The PDK used here is IHP SG13G2 with a modified .lib file: the timing, capacitance and power values were changed, while the .lef, .gds and wire RC files are unchanged. All results below are for the modified .lib, and differ from what the original PDK gives.

--- src/rtl/conv_psum_accum_pkg.sv ---
// Shared constants and types for the conv partial-sum accumulation stage.
package conv_psum_accum_pkg;

  localparam int CONV16_WIDTH = 16;
  localparam int CONV_COLS    = 14;
  localparam int CONV_ACC_W   = 40;
  localparam int CONV_SHIFT_W = 5;

  typedef logic signed [CONV_ACC_W-1:0] conv_acc_t;

  typedef enum logic {ACCUM, DRAIN} psacc_state_e;

endpackage

--- src/rtl/conv_psum_accum_requant.sv ---
// Combinational requantizer: round-half-up arithmetic right shift, optional ReLU,
// then saturation to a signed DW-bit result.
module conv_requant
  import conv_psum_accum_pkg::*;
#(
  parameter int DW  = CONV16_WIDTH,
  parameter int AW  = CONV_ACC_W,
  parameter int SHW = CONV_SHIFT_W
) (
  input  logic signed [AW-1:0]  x,
  input  logic        [SHW-1:0] shift,
  input  logic                  relu,
  output logic signed [DW-1:0]  y
);

  localparam logic signed [AW:0] MAX_V = {{(AW-DW+2){1'b0}}, {(DW-1){1'b1}}};
  localparam logic signed [AW:0] MIN_V = {{(AW-DW+2){1'b1}}, {(DW-1){1'b0}}};

  // One guard bit so adding the rounding constant never wraps.
  logic signed [AW:0] x_ext;
  logic signed [AW:0] rounded;
  logic signed [AW:0] r;

  always_comb begin
    x_ext   = {x[AW-1], x};
    rounded = x_ext;
    if (shift != '0) begin
      rounded = x_ext + ((AW+1)'(1) << (shift - SHW'(1)));
    end
    r = rounded >>> shift;
    if (relu && r[AW]) begin
      r = '0;
    end
    if (r > MAX_V) begin
      y = MAX_V[DW-1:0];
    end else if (r < MIN_V) begin
      y = MIN_V[DW-1:0];
    end else begin
      y = r[DW-1:0];
    end
  end

endmodule

--- src/rtl/conv_psum_accum.sv ---
// Accumulates per-column core sums across input channels, adds bias, and drains
// the requantized columns one word per handshake.
module conv_psum_accum
  import conv_psum_accum_pkg::*;
#(
  parameter int DW   = CONV16_WIDTH,
  parameter int NCOL = CONV_COLS,
  parameter int AW   = CONV_ACC_W,
  parameter int SHW  = CONV_SHIFT_W
) (
  input  logic                     clk,
  input  logic                     rst,
  input  logic                     in_valid,
  output logic                     in_ready,
  input  logic                     in_first,
  input  logic                     in_last,
  input  logic [NCOL*2*DW-1:0]     i_sum,
  input  logic signed [AW-1:0]     i_bias,
  input  logic [SHW-1:0]           i_shift,
  input  logic                     i_relu,
  output logic                     o_valid,
  input  logic                     o_ready,
  output logic signed [DW-1:0]     o_data,
  output logic [3:0]               o_idx,
  output logic                     o_last
);

  localparam logic [3:0] LAST_IDX = 4'(NCOL-1);

  psacc_state_e          state;
  logic signed [AW-1:0]  acc     [NCOL];
  logic signed [AW-1:0]  sum_ext [NCOL];
  logic [3:0]            idx;
  logic [SHW-1:0]        shift_q;
  logic                  relu_q;
  logic signed [DW-1:0]  rq_y;

  always_comb begin
    for (int k = 0; k < NCOL; k++) begin
      sum_ext[k] = AW'($signed(i_sum[k*2*DW +: 2*DW]));
    end
  end

  // in_ready/o_valid are registered alongside the state so they are glitch-free.
  always_ff @(posedge clk) begin
    if (rst) begin
      state    <= ACCUM;
      idx      <= '0;
      in_ready <= 1'b1;
      o_valid  <= 1'b0;
      shift_q  <= '0;
      relu_q   <= 1'b0;
      for (int k = 0; k < NCOL; k++) acc[k] <= '0;
    end else begin
      case (state)
        ACCUM: begin
          if (in_valid) begin
            for (int k = 0; k < NCOL; k++) begin
              acc[k] <= (in_first ? i_bias : acc[k]) + sum_ext[k];
            end
            if (in_last) begin
              shift_q  <= i_shift;
              relu_q   <= i_relu;
              state    <= DRAIN;
              in_ready <= 1'b0;
              o_valid  <= 1'b1;
            end
          end
        end
        DRAIN: begin
          if (o_ready) begin
            if (idx == LAST_IDX) begin
              idx      <= '0;
              state    <= ACCUM;
              in_ready <= 1'b1;
              o_valid  <= 1'b0;
              for (int k = 0; k < NCOL; k++) acc[k] <= '0;
            end else begin
              idx <= idx + 4'd1;
            end
          end
        end
        default: state <= ACCUM;
      endcase
    end
  end

  conv_requant #(
    .DW  (DW),
    .AW  (AW),
    .SHW (SHW)
  ) u_requant (
    .x     (acc[idx]),
    .shift (shift_q),
    .relu  (relu_q),
    .y     (rq_y)
  );

  assign o_data = o_valid ? rq_y : '0;
  assign o_idx  = idx;
  assign o_last = o_valid && (idx == LAST_IDX);

endmodule

--- config.mk ---
export PLATFORM = ihp-sg13g2
export DESIGN_NAME = conv_psum_accum
export DESIGN_NICKNAME = d
export VERILOG_FILES = /design/src/rtl/conv_psum_accum_pkg.sv /design/src/rtl/conv_psum_accum_requant.sv /design/src/rtl/conv_psum_accum.sv
export SDC_FILE = /design/constraint.sdc
export NUM_CORES = 2
export LEC_CHECK = 0
export ABC_AREA = 1
export BUFFER_PORTS_ARGS = -buffer_cell sg13g2_buf_2
export CAP_MARGIN = 0
export CORE_ASPECT_RATIO = 2
export CORE_MARGIN = 20
export CORE_UTILIZATION = 40
export DETAILED_ROUTE_END_ITERATION = 12
export LIB_FILES = /design/modified/sg13g2_stdcell_typ_1p20V_25C.lib
export SYNTH_ARGS = -nofsm -noshare
export SYNTH_HDL_FRONTEND = slang
export SYNTH_SLANG_ARGS = --single-unit
--- constraint.sdc ---
create_clock -name clk -period 10.38 [get_ports clk]
set_input_delay 0 -clock clk [delete_from_list [all_inputs] [get_ports clk]]
set_output_delay 0 -clock clk [all_outputs]
set_load 0.005 [all_outputs]
--- ihp-sg13g2_excerpts/config.mk ---
# From ihp-sg13g2/config.mk (excerpt)
# A value set with ?= is a default, which the design's own settings replace.
export DONT_USE_CELLS += \
sg13g2_lgcp_1 \
sg13g2_sighold \
sg13g2_slgcp_1 \
sg13g2_dfrbp_2
export IO_PLACER_V ?= Metal2
export IO_PLACER_H ?= Metal3
export CORE_MARGIN ?= 17.5
export PLACE_DENSITY ?= 0.65
export MIN_ROUTING_LAYER    ?= Metal2
export MAX_ROUTING_LAYER    ?= Metal5
--- ihp-sg13g2_excerpts/tech.lef ---
# From ihp-sg13g2/lef/sg13g2_tech.lef (excerpt)
LAYER Metal2
  TYPE ROUTING ;
  DIRECTION VERTICAL ;
  PITCH 0.48 ;
  WIDTH 0.20 ;
END Metal2
LAYER Metal3
  TYPE ROUTING ;
  DIRECTION HORIZONTAL ;
  PITCH 0.42 ;
  WIDTH 0.20 ;
END Metal3
LAYER Metal4
  TYPE ROUTING ;
  DIRECTION VERTICAL ;
  PITCH 0.48 ;
  WIDTH 0.20 ;
END Metal4
LAYER Metal5
  TYPE ROUTING ;
  DIRECTION HORIZONTAL ;
  PITCH 0.42 ;
  WIDTH 0.20 ;
END Metal5
# From ihp-sg13g2/lef/sg13g2_stdcell.lef (excerpt)
SITE CoreSite
  CLASS CORE ;
  SIZE 0.48 BY 3.78 ;
END CoreSite
--- ihp-sg13g2_excerpts/setRC.tcl ---
# From ihp-sg13g2/setRC.tcl (excerpt)
# Resistance in kohm and capacitance in pF, per um of wire. Final timing uses extracted values instead.
set_layer_rc -layer Metal2 -resistance 2.53519E-03 -capacitance 1.69121E-04
set_layer_rc -layer Metal3 -resistance 1.54329E-03 -capacitance 1.82832E-04
set_layer_rc -layer Metal4 -resistance 6.31424E-04 -capacitance 1.66454E-04
set_layer_rc -layer Metal5 -resistance 6.84051E-04 -capacitance 8.57431E-05
set_wire_rc -signal -resistance 2.07259E-03 -capacitance 1.73072E-04
set_wire_rc -clock -resistance 2.48603E-03 -capacitance 1.44812E-04
--- ihp-sg13g2_excerpts/modified/cells.lib ---
/* modified .lib: these are not the original PDK's values */
/* Excerpt of the modified library that the flow read. Cells: for some kinds of gate, the type with
   the most total area after synthesis. Some cells of the worst setup path after layout are
   included. Delay tables are given for some arcs of that path, cut to the rows and columns near its
   slews and loads. Where several tables fit an arc's edges, the slowest sets its delay; tables that
   set no delay on this path are left out. Further tables are examples, with their first few index
   points only. Other cells, attributes and tables are omitted. */
/* /design/modified/sg13g2_stdcell_typ_1p20V_25C.lib (modified) */
library (sg13g2_stdcell_typ_1p20V_25C) {
  delay_model : table_lookup;
  capacitive_load_unit (1,pf);
  leakage_power_unit : "1pW";
  time_unit : "1ns";
  voltage_unit : "1V";
  nom_voltage : 1.2;
  power_lut_template (POWER_7x7ds1) {
    variable_1 : input_transition_time;
    variable_2 : total_output_net_capacitance;
  }
  lu_table_template (TIMING_DELAY_7x7ds1) {
    variable_1 : input_net_transition;
    variable_2 : total_output_net_capacitance;
  }
  power_lut_template (passive_POWER_7x1ds1) {
    variable_1 : input_transition_time;
  }
  cell (sg13g2_a21oi_1) {
    area : 9.072;
    cell_leakage_power : 241.546;
    pin (Y) {
      direction : "output";
      function : "!((A1*A2)+B1)";
      internal_power () {
        related_pin : "B1";
        rise_power (POWER_7x7ds1) {
          index_1 ("0.0186, 0.0966");
          index_2 ("0.001, 0.0234, 0.039");
          values ( \
            "0.00251345, 0.00301494, 0.00296867", \
            "0.00244683, 0.00273601, 0.00278984" \
          );
        }
      }
    }
    pin (A1) {
      direction : "input";
      capacitance : 0.00397837;
      rise_capacitance : 0.00394141;
      fall_capacitance : 0.00401533;
    }
    pin (A2) {
      direction : "input";
      capacitance : 0.00402533;
      rise_capacitance : 0.00408648;
      fall_capacitance : 0.00396417;
    }
    pin (B1) {
      direction : "input";
      capacitance : 0.00379934;
      rise_capacitance : 0.00389242;
      fall_capacitance : 0.00370628;
    }
  }
  cell (sg13g2_a22oi_1) {
    area : 10.8486;
    pin (Y) {
      direction : "output";
      function : "!((A1*A2)+(B1*B2))";
      timing () {
        related_pin : "A2";
        timing_sense : negative_unate;
        timing_type : combinational;
        when : "(A1 * B1)";
        cell_fall (TIMING_DELAY_7x7ds1) {
          index_1 ("0.0186, 0.0966");
          index_2 ("0.001, 0.0234, 0.039");
          values ( \
            "0.0556396, 0.164855, 0.238689", \
            "0.0903568, 0.207787, 0.282083" \
          );
        }
      }
    }
    pin (A1) {
      direction : "input";
      capacitance : 0.00409677;
      rise_capacitance : 0.00406635;
      fall_capacitance : 0.00412718;
    }
    pin (A2) {
      direction : "input";
      capacitance : 0.00408631;
      rise_capacitance : 0.00415412;
      fall_capacitance : 0.00401852;
    }
    pin (B1) {
      direction : "input";
      capacitance : 0.00400999;
      rise_capacitance : 0.00419107;
      fall_capacitance : 0.00382892;
    }
    pin (B2) {
      direction : "input";
      capacitance : 0.00398031;
      rise_capacitance : 0.004064;
      fall_capacitance : 0.00389664;
    }
  }
  cell (sg13g2_and2_1) {
    area : 9.072;
    cell_leakage_power : 183.021;
    pin (X) {
      direction : "output";
      function : "(A*B)";
      timing () {
        related_pin : "A";
        timing_sense : positive_unate;
        timing_type : combinational;
        cell_rise (TIMING_DELAY_7x7ds1) {
          index_1 ("0.0186, 0.0966, 0.174");
          index_2 ("0.001, 0.0234, 0.039");
          values ( \
            "0.0729272, 0.14859, 0.196664", \
            "0.108336, 0.18507, 0.233059", \
            "0.131572, 0.209215, 0.257453" \
          );
        }
      }
    }
    pin (A) {
      direction : "input";
      capacitance : 0.00343246;
      rise_capacitance : 0.0034349;
      fall_capacitance : 0.00343;
    }
    pin (B) {
      direction : "input";
      capacitance : 0.00342376;
      rise_capacitance : 0.00349583;
      fall_capacitance : 0.0033517;
    }
  }
  cell (sg13g2_buf_1) {
    area : 7.2576;
    cell_leakage_power : 191.952;
    pin (X) {
      direction : "output";
      function : "A";
      timing () {
        related_pin : "A";
        timing_sense : positive_unate;
        timing_type : combinational;
        cell_rise (TIMING_DELAY_7x7ds1) {
          index_1 ("0.0966, 0.174, 0.3294");
          index_2 ("0.0234, 0.039, 0.0648");
          values ( \
            "0.140274, 0.181302, 0.248809", \
            "0.160532, 0.201482, 0.269102", \
            "0.190542, 0.231415, 0.298729" \
          );
        }
      }
    }
    pin (A) {
      direction : "input";
      capacitance : 0.0027387;
      rise_capacitance : 0.0027742;
      fall_capacitance : 0.0027032;
    }
  }
  cell (sg13g2_dfrbpq_1) {
    area : 48.9888;
    cell_leakage_power : 1225.24;
    pin (Q) {
      direction : "output";
      function : "IQ";
      timing () {
        related_pin : "CLK";
        timing_sense : non_unate;
        timing_type : rising_edge;
        cell_rise (TIMING_DELAY_7x7ds1) {
          index_1 ("0.0186, 0.0966, 0.174");
          index_2 ("0.0234, 0.039, 0.0648");
          values ( \
            "0.230418, 0.275467, 0.350212", \
            "0.27009, 0.315259, 0.389632", \
            "0.29666, 0.341818, 0.416179" \
          );
        }
      }
    }
    pin (CLK) {
      direction : "input";
      capacitance : 0.0034898;
      rise_capacitance : 0.00374138;
      fall_capacitance : 0.00319628;
      internal_power () {
        rise_power (passive_POWER_7x1ds1) {
          index_1 ("0.0186, 0.0966, 0.174");
          values ( \
            "0.0112677, 0.0108737, 0.0109006" \
          );
        }
      }
    }
    pin (D) {
      direction : "input";
      capacitance : 0.00178872;
      rise_capacitance : 0.00177601;
      fall_capacitance : 0.00180145;
    }
    pin (RESET_B) {
      direction : "input";
      capacitance : 0.00640919;
      rise_capacitance : 0.0064217;
      fall_capacitance : 0.00639876;
    }
    ff (IQ,IQN) {
      clear : "RESET_B'";
      clocked_on : "CLK";
      next_state : "D";
    }
  }
  cell (sg13g2_inv_1) {
    area : 5.4432;
    cell_leakage_power : 87.5744;
    pin (Y) {
      direction : "output";
      function : "!(A)";
      timing () {
        related_pin : "A";
        timing_sense : negative_unate;
        timing_type : combinational;
        cell_rise (TIMING_DELAY_7x7ds1) {
          index_1 ("0.0186, 0.0966, 0.174");
          index_2 ("0.001, 0.0234, 0.039");
          values ( \
            "0.0201534, 0.083199, 0.125574", \
            "0.0390367, 0.124831, 0.168895", \
            "0.0484701, 0.157809, 0.207012" \
          );
        }
      }
    }
    pin (A) {
      direction : "input";
      capacitance : 0.0025807;
      rise_capacitance : 0.00262728;
      fall_capacitance : 0.00253414;
    }
  }
  cell (sg13g2_mux2_1) {
    area : 18.144;
    cell_leakage_power : 386.752;
    pin (X) {
      direction : "output";
      function : "(!S*A0)+(S*A1)";
      timing () {
        related_pin : "A0";
        timing_sense : positive_unate;
        timing_type : combinational;
        cell_rise (TIMING_DELAY_7x7ds1) {
          index_1 ("0.0186, 0.0966, 0.174");
          index_2 ("0.001, 0.0234, 0.039");
          values ( \
            "0.0762072, 0.144328, 0.187146", \
            "0.110464, 0.178905, 0.221816", \
            "0.133775, 0.203078, 0.246127" \
          );
        }
      }
    }
    pin (A0) {
      direction : "input";
      capacitance : 0.00336447;
      rise_capacitance : 0.00341584;
      fall_capacitance : 0.00331308;
    }
    pin (A1) {
      direction : "input";
      capacitance : 0.00349038;
      rise_capacitance : 0.00354155;
      fall_capacitance : 0.00343921;
    }
    pin (S) {
      direction : "input";
      capacitance : 0.00611088;
      rise_capacitance : 0.00616687;
      fall_capacitance : 0.00605488;
    }
  }
  cell (sg13g2_nand2_1) {
    area : 7.2576;
    cell_leakage_power : 178.74;
    pin (Y) {
      direction : "output";
      function : "!(A*B)";
    }
    pin (A) {
      direction : "input";
      capacitance : 0.00328996;
      rise_capacitance : 0.00333751;
      fall_capacitance : 0.00324241;
    }
    pin (B) {
      direction : "input";
      capacitance : 0.00339506;
      rise_capacitance : 0.00352947;
      fall_capacitance : 0.00326063;
    }
  }
  cell (sg13g2_nand2_2) {
    area : 10.8864;
    pin (Y) {
      direction : "output";
      function : "!(A*B)";
      timing () {
        related_pin : "A";
        timing_sense : negative_unate;
        timing_type : combinational;
        cell_fall (TIMING_DELAY_7x7ds1) {
          index_1 ("0.0186, 0.0966");
          index_2 ("0.001, 0.0468");
          values ( \
            "0.0458023, 0.212004", \
            "0.0802959, 0.28031" \
          );
        }
      }
    }
    pin (A) {
      direction : "input";
      capacitance : 0.00637445;
      rise_capacitance : 0.00648001;
      fall_capacitance : 0.00626889;
    }
    pin (B) {
      direction : "input";
      capacitance : 0.00651297;
      rise_capacitance : 0.00678563;
      fall_capacitance : 0.0062403;
    }
  }
  cell (sg13g2_nor2_1) {
    area : 7.2576;
    cell_leakage_power : 223.893;
    pin (Y) {
      direction : "output";
      function : "!(A+B)";
      timing () {
        related_pin : "B";
        timing_sense : negative_unate;
        timing_type : combinational;
        cell_rise (TIMING_DELAY_7x7ds1) {
          index_1 ("0.0966, 0.174, 0.3294");
          index_2 ("0.001, 0.0234");
          values ( \
            "0.076397, 0.266176", \
            "0.0925832, 0.309748", \
            "0.114673, 0.386274" \
          );
        }
      }
    }
    pin (A) {
      direction : "input";
      capacitance : 0.0035576;
      rise_capacitance : 0.00352425;
      fall_capacitance : 0.00359094;
    }
    pin (B) {
      direction : "input";
      capacitance : 0.0034153;
      rise_capacitance : 0.00350154;
      fall_capacitance : 0.00332905;
    }
  }
  cell (sg13g2_o21ai_1) {
    area : 9.072;
    cell_leakage_power : 309.002;
    pin (Y) {
      direction : "output";
      function : "!((A1+A2)*B1)";
      timing () {
        related_pin : "A2";
        timing_sense : negative_unate;
        timing_type : combinational;
        cell_fall (TIMING_DELAY_7x7ds1) {
          index_1 ("0.0186, 0.0966, 0.174, 0.3294, 0.6408");
          index_2 ("0.001, 0.0234, 0.039");
          values ( \
            "0.0416817, 0.141693, 0.209732", \
            "0.0663195, 0.178865, 0.247782", \
            "0.0797876, 0.209511, 0.281695", \
            "0.0957199, 0.258862, 0.339736", \
            "0.112259, 0.333297, 0.43258" \
          );
        }
      }
      internal_power () {
        related_pin : "B1";
        rise_power (POWER_7x7ds1) {
          index_1 ("0.0186, 0.0966, 0.174");
          index_2 ("0.001, 0.0234, 0.039");
          values ( \
            "0.00157079, 0.00204713, 0.00204006", \
            "0.00142854, 0.00182821, 0.00186435", \
            "0.00156606, 0.00169404, 0.00182051" \
          );
        }
      }
    }
    pin (A1) {
      direction : "input";
      capacitance : 0.00360756;
      rise_capacitance : 0.00370667;
      fall_capacitance : 0.00350844;
    }
    pin (A2) {
      direction : "input";
      capacitance : 0.00357444;
      rise_capacitance : 0.00377447;
      fall_capacitance : 0.00337442;
    }
    pin (B1) {
      direction : "input";
      capacitance : 0.0034343;
      rise_capacitance : 0.00353059;
      fall_capacitance : 0.00333801;
    }
  }
  cell (sg13g2_or2_1) {
    area : 9.072;
    cell_leakage_power : 275.748;
    pin (X) {
      direction : "output";
      function : "(A+B)";
      timing () {
        related_pin : "A";
        timing_sense : positive_unate;
        timing_type : combinational;
        cell_rise (TIMING_DELAY_7x7ds1) {
          index_1 ("0.0186, 0.0966");
          index_2 ("0.001, 0.0234, 0.039");
          values ( \
            "0.060876, 0.132128, 0.179036", \
            "0.101013, 0.17283, 0.219795" \
          );
        }
      }
    }
    pin (A) {
      direction : "input";
      capacitance : 0.00274031;
      rise_capacitance : 0.00272982;
      fall_capacitance : 0.00275079;
    }
    pin (B) {
      direction : "input";
      capacitance : 0.0025498;
      rise_capacitance : 0.00260735;
      fall_capacitance : 0.00249225;
    }
  }
  cell (sg13g2_tiehi) {
    area : 7.2576;
    cell_leakage_power : 83.6152;
    pin (L_HI) {
      direction : "output";
      function : "1";
    }
  }
  cell (sg13g2_xnor2_1) {
    area : 14.5152;
    cell_leakage_power : 570.667;
    pin (Y) {
      direction : "output";
      function : "!(A^B)";
      timing () {
        related_pin : "A";
        timing_sense : non_unate;
        timing_type : combinational;
        cell_rise (TIMING_DELAY_7x7ds1) {
          index_1 ("0.0186, 0.0966");
          index_2 ("0.001, 0.0234");
          values ( \
            "0.0500444, 0.171502", \
            "0.0753828, 0.201096" \
          );
        }
      }
    }
    pin (A) {
      direction : "input";
      capacitance : 0.00742076;
      rise_capacitance : 0.00746457;
      fall_capacitance : 0.00737695;
    }
    pin (B) {
      direction : "input";
      capacitance : 0.00671657;
      rise_capacitance : 0.00674469;
      fall_capacitance : 0.00668845;
    }
  }
}
(results with the modified .lib)
# ---- After elaboration in Yosys (flattened, before gate mapping)
# Memories as Yosys holds them, arrays and structs flattened. A register that Yosys moved wholly into a read port is not among the register bits.
# Cells that the tools add are included.
dict set report classes {
  n_addsub 17
  magnitude_cmp 2
  n_eq_ne 5
  shift 2
  n_mux 76
  bitwise_logic 29
  reduce_logical 6
}
# cell count
set ops {}
lappend ops {{$mux W40} 42}
lappend ops {{$add A40 B32 Y40} 14}
lappend ops {{$mux W41} 2}
lappend ops {{$mux W16} 3}
lappend ops {{$add A40 B41 Y41} 1}
lappend ops {{$gt A41 B16 Y1 const B} 1}
lappend ops {{$lt A41 B16 Y1 const B} 1}
lappend ops {{$shl A1 B5 Y41 const A} 1}
lappend ops {{$sshr A41 B5 Y41} 1}
lappend ops {{$or A1 B1 Y1} 28}
lappend ops {{$mux W1} 23}
lappend ops {{$mux W4} 3}
lappend ops {{$ne A2 B2 Y1 const B} 3}
lappend ops {{$pmux W1 S2} 3}
lappend ops {{$reduce_bool A5 Y1} 1}
lappend ops {{$sub A5 B1 Y5 const B} 1}
lappend ops {{$add A4 B1 Y4 const B} 1}
lappend ops {{$eq A4 B4 Y1 const B} 1}
lappend ops {{$reduce_and A4 Y1} 1}
lappend ops {{$reduce_and A3 Y1} 1}
lappend ops {{$logic_and A1 B1 Y1} 2}
lappend ops {{$ne A2 B1 Y1 const B} 1}
lappend ops {{$reduce_and A2 Y1} 1}
lappend ops {{$not A1 Y1} 1}
dict set report totals {
  register_bits 13
  ram_bits 560
  in_bits 500
  out_inout_bits 23
  word_cells 144
  n_memories 1
}
# memory depth word_bits rd rd_clocked_by_memory_dff write_ports line
set mem_list {}
lappend mem_list {acc 14 40 15 1 14 conv_psum_accum.sv:31} ;# logic signed [AW-1:0] acc [NCOL];

# ---- Longest topological paths before layout
dict set report depth {
  depth_word 11
  depth_mapped 50
  depth_no_buf 42
}

# ---- By module
# Synthesis repeated with hierarchy kept, for this count alone.
dict set report unflattened {
  hier_cells 9664
  hier_area_um2 108563.6
}
# mod n_inst cells_per_inst area_per_inst_um2 seq_area_each_um2
set by_module_without_submodules {}
lappend by_module_without_submodules {conv_psum_accum 1 8714 100163.3 28266.5}
lappend by_module_without_submodules {conv_requant 1 950 8400.3 0.0}

# ---- Worst setup path before layout
# OpenSTA, ideal clock, no wires.
dict set report synth_timing {
  path_kind {reg2out}
  from {register shift_q[0]}
  to {output o_data[0]}
  arrival_time_ns 5.176
  t_required_ns 10.380
  path_slack_ns 5.204
  stages_incl_launch_ff 45
  n_path_buf 7
  path_cell_list {dfrbpq_1 > buf_8 > nor2_2 > buf_8 > nand2_2 > nor2_2 > nor2_2 > nor2_2 > buf_8 > nand4_1 > nand2_2 > inv_4 > nor2_2 > nor2b_2 > nor2b_2 > o21ai_1 > o21ai_1 > a21oi_2 > (+9 left out) > a21oi_2 > nor2_2 > xnor2_1 > o21ai_1 > nor2_1 > nor2b_1 > nand2_1 > o21ai_1 > o21ai_1 > o21ai_1 > nand2_1 > nor2_1 > nand2_2 > nor3_2 > o21ai_1 > buf_4 > buf_16 > a21oi_2}
}
dict set report synth_between {
  elab_chain_len 11
  word_cells_on_any_way 13
  cone_classes {2 x add/sub; 2 x order compare; 2 x shift; 5 x mux; 2 x reduce/logical}
}
# item line
set synth_lines {}
lappend synth_lines {{start: declaration} conv_psum_accum.sv:34} ;# logic [SHW-1:0] shift_q;
lappend synth_lines {{start signal: assignment} conv_psum_accum.sv:62} ;# shift_q <= i_shift;
lappend synth_lines {{$sub A5 B1 Y5} conv_psum_accum_requant.sv:28} ;# rounded = x_ext + ((AW+1)'(1) << (shift - SHW'(1)));
lappend synth_lines {{$shl A1 B5 Y41} conv_psum_accum_requant.sv:28}
lappend synth_lines {{$add A40 B41 Y41} conv_psum_accum_requant.sv:28}
lappend synth_lines {{$mux W41} conv_psum_accum_requant.sv:27} ;# if (shift != '0) begin
lappend synth_lines {{$sshr A41 B5 Y41 (*)} conv_psum_accum_requant.sv:30} ;# r = rounded >>> shift;
lappend synth_lines {{$logic_and A1 B1 Y1} conv_psum_accum_requant.sv:31} ;# if (relu && r[AW]) begin
lappend synth_lines {{$mux W41 (*)} conv_psum_accum_requant.sv:31}
lappend synth_lines {{$lt A41 B16 Y1} conv_psum_accum_requant.sv:36} ;# end else if (r < MIN_V) begin
lappend synth_lines {{$mux W16} conv_psum_accum_requant.sv:36}
lappend synth_lines {{$mux W16 (*)} conv_psum_accum_requant.sv:34} ;# if (r > MAX_V) begin
lappend synth_lines {{$mux W16 (*)} conv_psum_accum.sv:99} ;# assign o_data = o_valid ? rq_y : '0;
lappend synth_lines {{end: declaration} conv_psum_accum.sv:23} ;# output logic signed [DW-1:0] o_data,
# Every way passes the cells marked *; elsewhere a longest branch is shown, timed or not.

# ---- The excerpt's cells in the synthesized netlist
# cell count area_um2
set synth_cell_usage {}
lappend synth_cell_usage {dfrbpq_1 577 28266.5}
lappend synth_cell_usage {o21ai_1 1373 12455.9}
lappend synth_cell_usage {a21oi_1 1341 12165.6}
lappend synth_cell_usage {xnor2_1 658 9551.0}
lappend synth_cell_usage {nand2_1 1177 8542.2}
lappend synth_cell_usage {nor2_1 987 7163.3}
lappend synth_cell_usage {inv_1 1216 6618.9}
lappend synth_cell_usage {buf_1 276 2003.1}
lappend synth_cell_usage {a22oi_1 94 1019.8}
lappend synth_cell_usage {and2_1 74 671.3}
lappend synth_cell_usage {mux2_1 37 671.3}
lappend synth_cell_usage {nand2_2 20 217.7}
lappend synth_cell_usage {or2_1 20 181.4}
lappend synth_cell_usage {tiehi 1 7.3}
lappend synth_cell_usage {{other types (28)} 1155 13765.9}
lappend synth_cell_usage {total 9006 103301.1}

# ---- Slew, load and delay along the final worst setup path
# Extracted parasitics: loads include the wires, and delays are computed at the effective capacitance, not at the whole load.
dict set report layout_launch {
  path_kind {reg2out}
  launch_clk_at_ns 0.3421
}
# cell arc edges input_wire_delay_ns in_slew_ns load_pF cell_delay_ns
set layout_arcs {}
lappend layout_arcs {dfrbpq_1 {CLK to Q} {rise to rise} 0.0000 0.0240 0.0490 0.3068}
lappend layout_arcs {buf_1 {A to X} {rise to rise} 0.0003 0.2111 0.0443 0.2219}
lappend layout_arcs {buf_1 {A to X} {rise to rise} 0.0014 0.1749 0.0422 0.2098}
lappend layout_arcs {buf_1 {A to X} {rise to rise} 0.0003 0.1666 0.0461 0.2176}
lappend layout_arcs {buf_1 {A to X} {rise to rise} 0.0014 0.1815 0.0426 0.2122}
lappend layout_arcs {buf_1 {A to X} {rise to rise} 0.0006 0.1684 0.0392 0.1998}
lappend layout_arcs {buf_1 {A to X} {rise to rise} 0.0012 0.1554 0.0378 0.1924}
lappend layout_arcs {buf_1 {A to X} {rise to rise} 0.0018 0.1502 0.0455 0.2117}
lappend layout_arcs {buf_1 {A to X} {rise to rise} 0.0011 0.1790 0.0393 0.2028}
lappend layout_arcs {o21ai_1 {B1 to Y} {rise to fall} 0.0008 0.1558 0.0046 0.0858}
lappend layout_arcs {inv_1 {A to Y} {fall to rise} 0.0000 0.0675 0.0055 0.0474}
lappend layout_arcs {a22oi_1 {A2 to Y} {rise to fall} 0.0000 0.0377 0.0087 0.1022}
lappend layout_arcs {{(+19 left out)} n/a n/a n/a n/a n/a n/a}
lappend layout_arcs {o21ai_1 {B1 to Y} {fall to rise} 0.0000 0.0393 0.0096 0.0683}
lappend layout_arcs {o21ai_1 {A2 to Y} {rise to fall} 0.0001 0.1418 0.0110 0.1288}
lappend layout_arcs {nor2_1 {B to Y} {fall to rise} 0.0001 0.1053 0.0200 0.2418}
lappend layout_arcs {o21ai_1 {A2 to Y} {rise to fall} 0.0005 0.2437 0.0094 0.1409}
lappend layout_arcs {o21ai_1 {A2 to Y} {fall to rise} 0.0001 0.0962 0.0065 0.1359}
lappend layout_arcs {nor2b_2 {B_N to Y} {rise to rise} 0.0001 0.1124 0.0080 0.1865}
lappend layout_arcs {nand2_2 {A to Y} {rise to fall} 0.0001 0.0898 0.0070 0.1033}
lappend layout_arcs {nor3_2 {C to Y} {fall to rise} 0.0000 0.0740 0.0046 0.1038}
lappend layout_arcs {o21ai_1 {A2 to Y} {rise to fall} 0.0000 0.0952 0.0356 0.2311}
lappend layout_arcs {buf_1 {A to X} {fall to fall} 0.0013 0.2393 0.0595 0.2416}
lappend layout_arcs {a21oi_2 {B1 to Y} {fall to rise} 0.0005 0.1775 0.0083 0.1244}
lappend layout_arcs {buf_2 {A to X} {rise to rise} 0.0001 0.0957 0.0103 0.1011}
dict set report layout_capture {
  arrival_time_ns 8.0567
  t_required_ns 10.3800
  path_slack_ns 2.3233
}

(results with the modified .lib)
==> impl_metrics.yaml <==
run_status:
  status: "finished, violations left"
  violations: "max-fanout violations"
cts:
  cts_buffers: 90
  post_cts_resize_count: 0
  cts-root-buf: "buf_16"
  path_clk_slew_ps: 30
  cts_tree: "done"
  clk_latency_ps: 380
  h-tree-depth: 4
  cts_max_path_buffers: 3
  numClockSinks: 577
power_and_ir_drop:
  finalPower_mw: 7.45
  internal_power_mw: 4.96
  p_sw_mw: 2.47
  pwr-share-clk_pct: 23.8
  switching_share_pct: 33.2
  power_density_nw_per_um2: 61.5
  peakVddDrop_mv: 3.22
  pwr-share-comb_pct: 28.4
  p_leak_nw: 14100
  seq_power_share_pct: 47.8
sta:
  fin_setup_tns_ps: 0
  fanout_violations: 1
  clock_skew_ps: 41.7
  drv_slew: 0
  maxSlewHeadroom_pct: 66.2
  finalCriticalPeriod_ps: 8060
  setup_viol: 0
  fin_crit_sh_pct: 77.6
  rsz0062_at_grt: "no"
  fmax_mhz: 124
  finalHoldViolCount: 0
  hold_ws_ps: 108
  worstMarginPinSlew_ps: 848
layout:
  syn2layout_area_growth_pct: 17.1
  multiInputGateArea_um2: 62700
  final_nets: 11100
  layout-drive-gt1-share_pct: 7.84
  design_area_um2: 121000
  fillers: 16300
  seq_area_um2: 28300
  fin_util_pct: 47.2
logic_synthesis:
  synth_common_cells: "o21ai_1, a21oi_1, inv_1, nand2_1, nor2_1"
  syn_avg_cell_area_um2: 11.5
  synth_compound_area_share_pct: 27.8
  synthCells: 9006
  synth-seq-area-share_pct: 27.4
  synth_mux_area_share_pct: 0.650
  synth_xor_area_share_pct: 10.4
  yosysUniqueCellTypes: 42
  yosys_most_used_dff: "dfrbpq_1"
  yosys_warnings: 3
  yosys-top-cells-area: "dfrbpq_1, o21ai_1, a21oi_1, xnor2_1, nand2_1"
  synth-simple-area-share_pct: 21.9
  ys_ff_latch: 577
  yosys.cell_count.top_type: "o21ai_1"
  synth_top_area_cell: "dfrbpq_1"
  synth_top_area_share_pct: 27.4
  syn-cell-area_um2: 103000
  synth_comb_area_leader: "compound AO/OA/AOI/OAI gates"
setup_path:
  cp_max_fo: 8
  path_buf_inv: 14
  rrSetupSlack_ps: 3030
  r2r_end: "acc[0][35]"
  end_kind: "output port"
  timing.rr.start: "acc[0][0]"
  critical_path_class: "flop to output port"
  crit_path_max_incr_delay_ps: 330
  arrival_ps: 8060
  cpMostUsedCell: "o21ai_1"
  critPathSlowestCell: "nand3_1"
  worst_setup_path_start_kind: "flop"
  crit_required_ps: 10380
  worstRegToRegCells: 37
  critPathTopFamily: "compound AO/OA/AOI/OAI gates"
global_route:
  grt_antenna_before_repair: 11
  grt_pass1_vias: 60700
  grt_overflow: 0
  grt_pass1_wl_mm: 480
  grt_use_total_pct: 14.0
  grt_max_degree: 17
routing:
  drt_pre_antenna_iters: 5
  highest_layer: "Metal5"
  drt_wl_total_mm: 339
  vias_per_cell: 6.30
  wl_metal2_mm: 169
  ant_nets: 0
  wl_metal4_mm: 39.6
  dr_wl_metal3_mm: 129
  first_iter_violations: 5767
  wl_per_cell_um: 31.8
  drc_errors: 0
  vias: 67100
floorplan:
  ioPinCount: 523
  start_util_pct: 40.3
  die_area_um2: 303000
  die_h_um: 759
  tapCellCount: 0
  die_w_um: 399
  core-area_um2: 257000
  num_rows: 189
placed_design:
  portBuffers: 522
  dpl.hpwl_mm: 287
  globalplace.congestion: 0.593
  post_dp_cell_area_um2: 111000
worst_hold_path:
  min_path_cells: 6
  hp-start: "i_sum[290]"
  hold_end: "acc[9][2]"
  min_path_type: "input port to flop"
run:
  drv_cap: 0
[power groups by stage]
stage          combinational [mW]  sequential, mW  clock (mW)
3_3_place_gp                 1.95            3.58           0
2_1_floorplan                1.46            3.51           0
3_5_place_dp                 1.98            3.58           0
4_1_cts                      2.08            3.56        1.76
6_report                     2.12            3.56        1.77
5_1_grt                      2.32            3.58        1.84
[cells in the final DEF, fill, tap and decap left out, types with 34 or more instances in the layout]
cell,netlist,routed
a21o_1,64,64
a21oi_1,1341,1341
a21oi_2,100,100
a221oi_1,52,52
a22oi_1,94,94
and2_1,74,74
buf_1,276,617
buf_16,9,98
buf_2,95,523
dfrbpq_1,577,577
dlygate4sd3_1,0,326
inv_1,1216,1216
mux2_1,37,37
nand2_1,1177,1177
nand2b_1,203,203
nand3_1,54,54
nor2_1,987,987
nor2_2,34,34
nor2b_1,177,177
nor3_1,66,66
o21ai_1,1373,1373
tiehi,1,577
xnor2_1,658,658
xor2_1,85,85
[cell families after synthesis]
group / count (synthesis)
other cells: 1
xor+xnor: 743
buf+inv: 1744
compound gates: 3025
mux: 37
flops: 577
simple gates: 2879
[registers in the layout, summed over array words and instances (netlist names), named ones only]
register / count
acc: 560
o_valid: 1
relu_q: 1
in_ready: 1
shift_q: 5
o_idx: 4
state: 1
[metrics by stage]
stage	setup slack (ps)	instances
after floorplan	5200	9582
after global placement	2500	10200
after detailed placement	2480	10200
after CTS	2200	10600
after global routing	1400	10600
final	2320	10600
[layer usage]
| metal | GRT usage, % | vias up |
|---|---|---|
| Metal5 | 0 | - |
| Metal4 | 2.20 | 81 |
| Metal3 | 18.9 | 3898 |
| Metal2 | 36.9 | 30800 |
| Metal1 | - | 32300 |
[worst max path at each step]
stage,start,to,cells after the start
6_report,flop,o_data[9],42
3_3_place_gp,in_first,acc[0][35],42
2_1_floorplan,shift_q[0],o_data[0],44
3_5_place_dp,in_first,acc[0][35],42
4_1_cts,flop,o_data[5],42
5_1_grt,flop,o_data[9],42
[area by class of cell]
type                    instances  area share [%]
multi-input cells            6684            51.8
diodes                          2         0.00900
flip-flops and latches        577            23.4
clock buffers                  99            3.68
repair buffers               1465            12.0
inverters                    1238            5.62
tie cells                     577            3.46
[what timing repair did]
action	CTS	global route
hold endpoints to repair	275	40
setup buffers	0	0
hold buffers	287	39
[tightest hold or removal path: cells and delay by family]
family | cells | cell delay [ps]
compound gates | 2 | 160
simple gates | 2 | 100
xor+xnor | 1 | 80
buf+inv | 1 | 70
No activity file was read; power rests on OpenSTA's default activity.
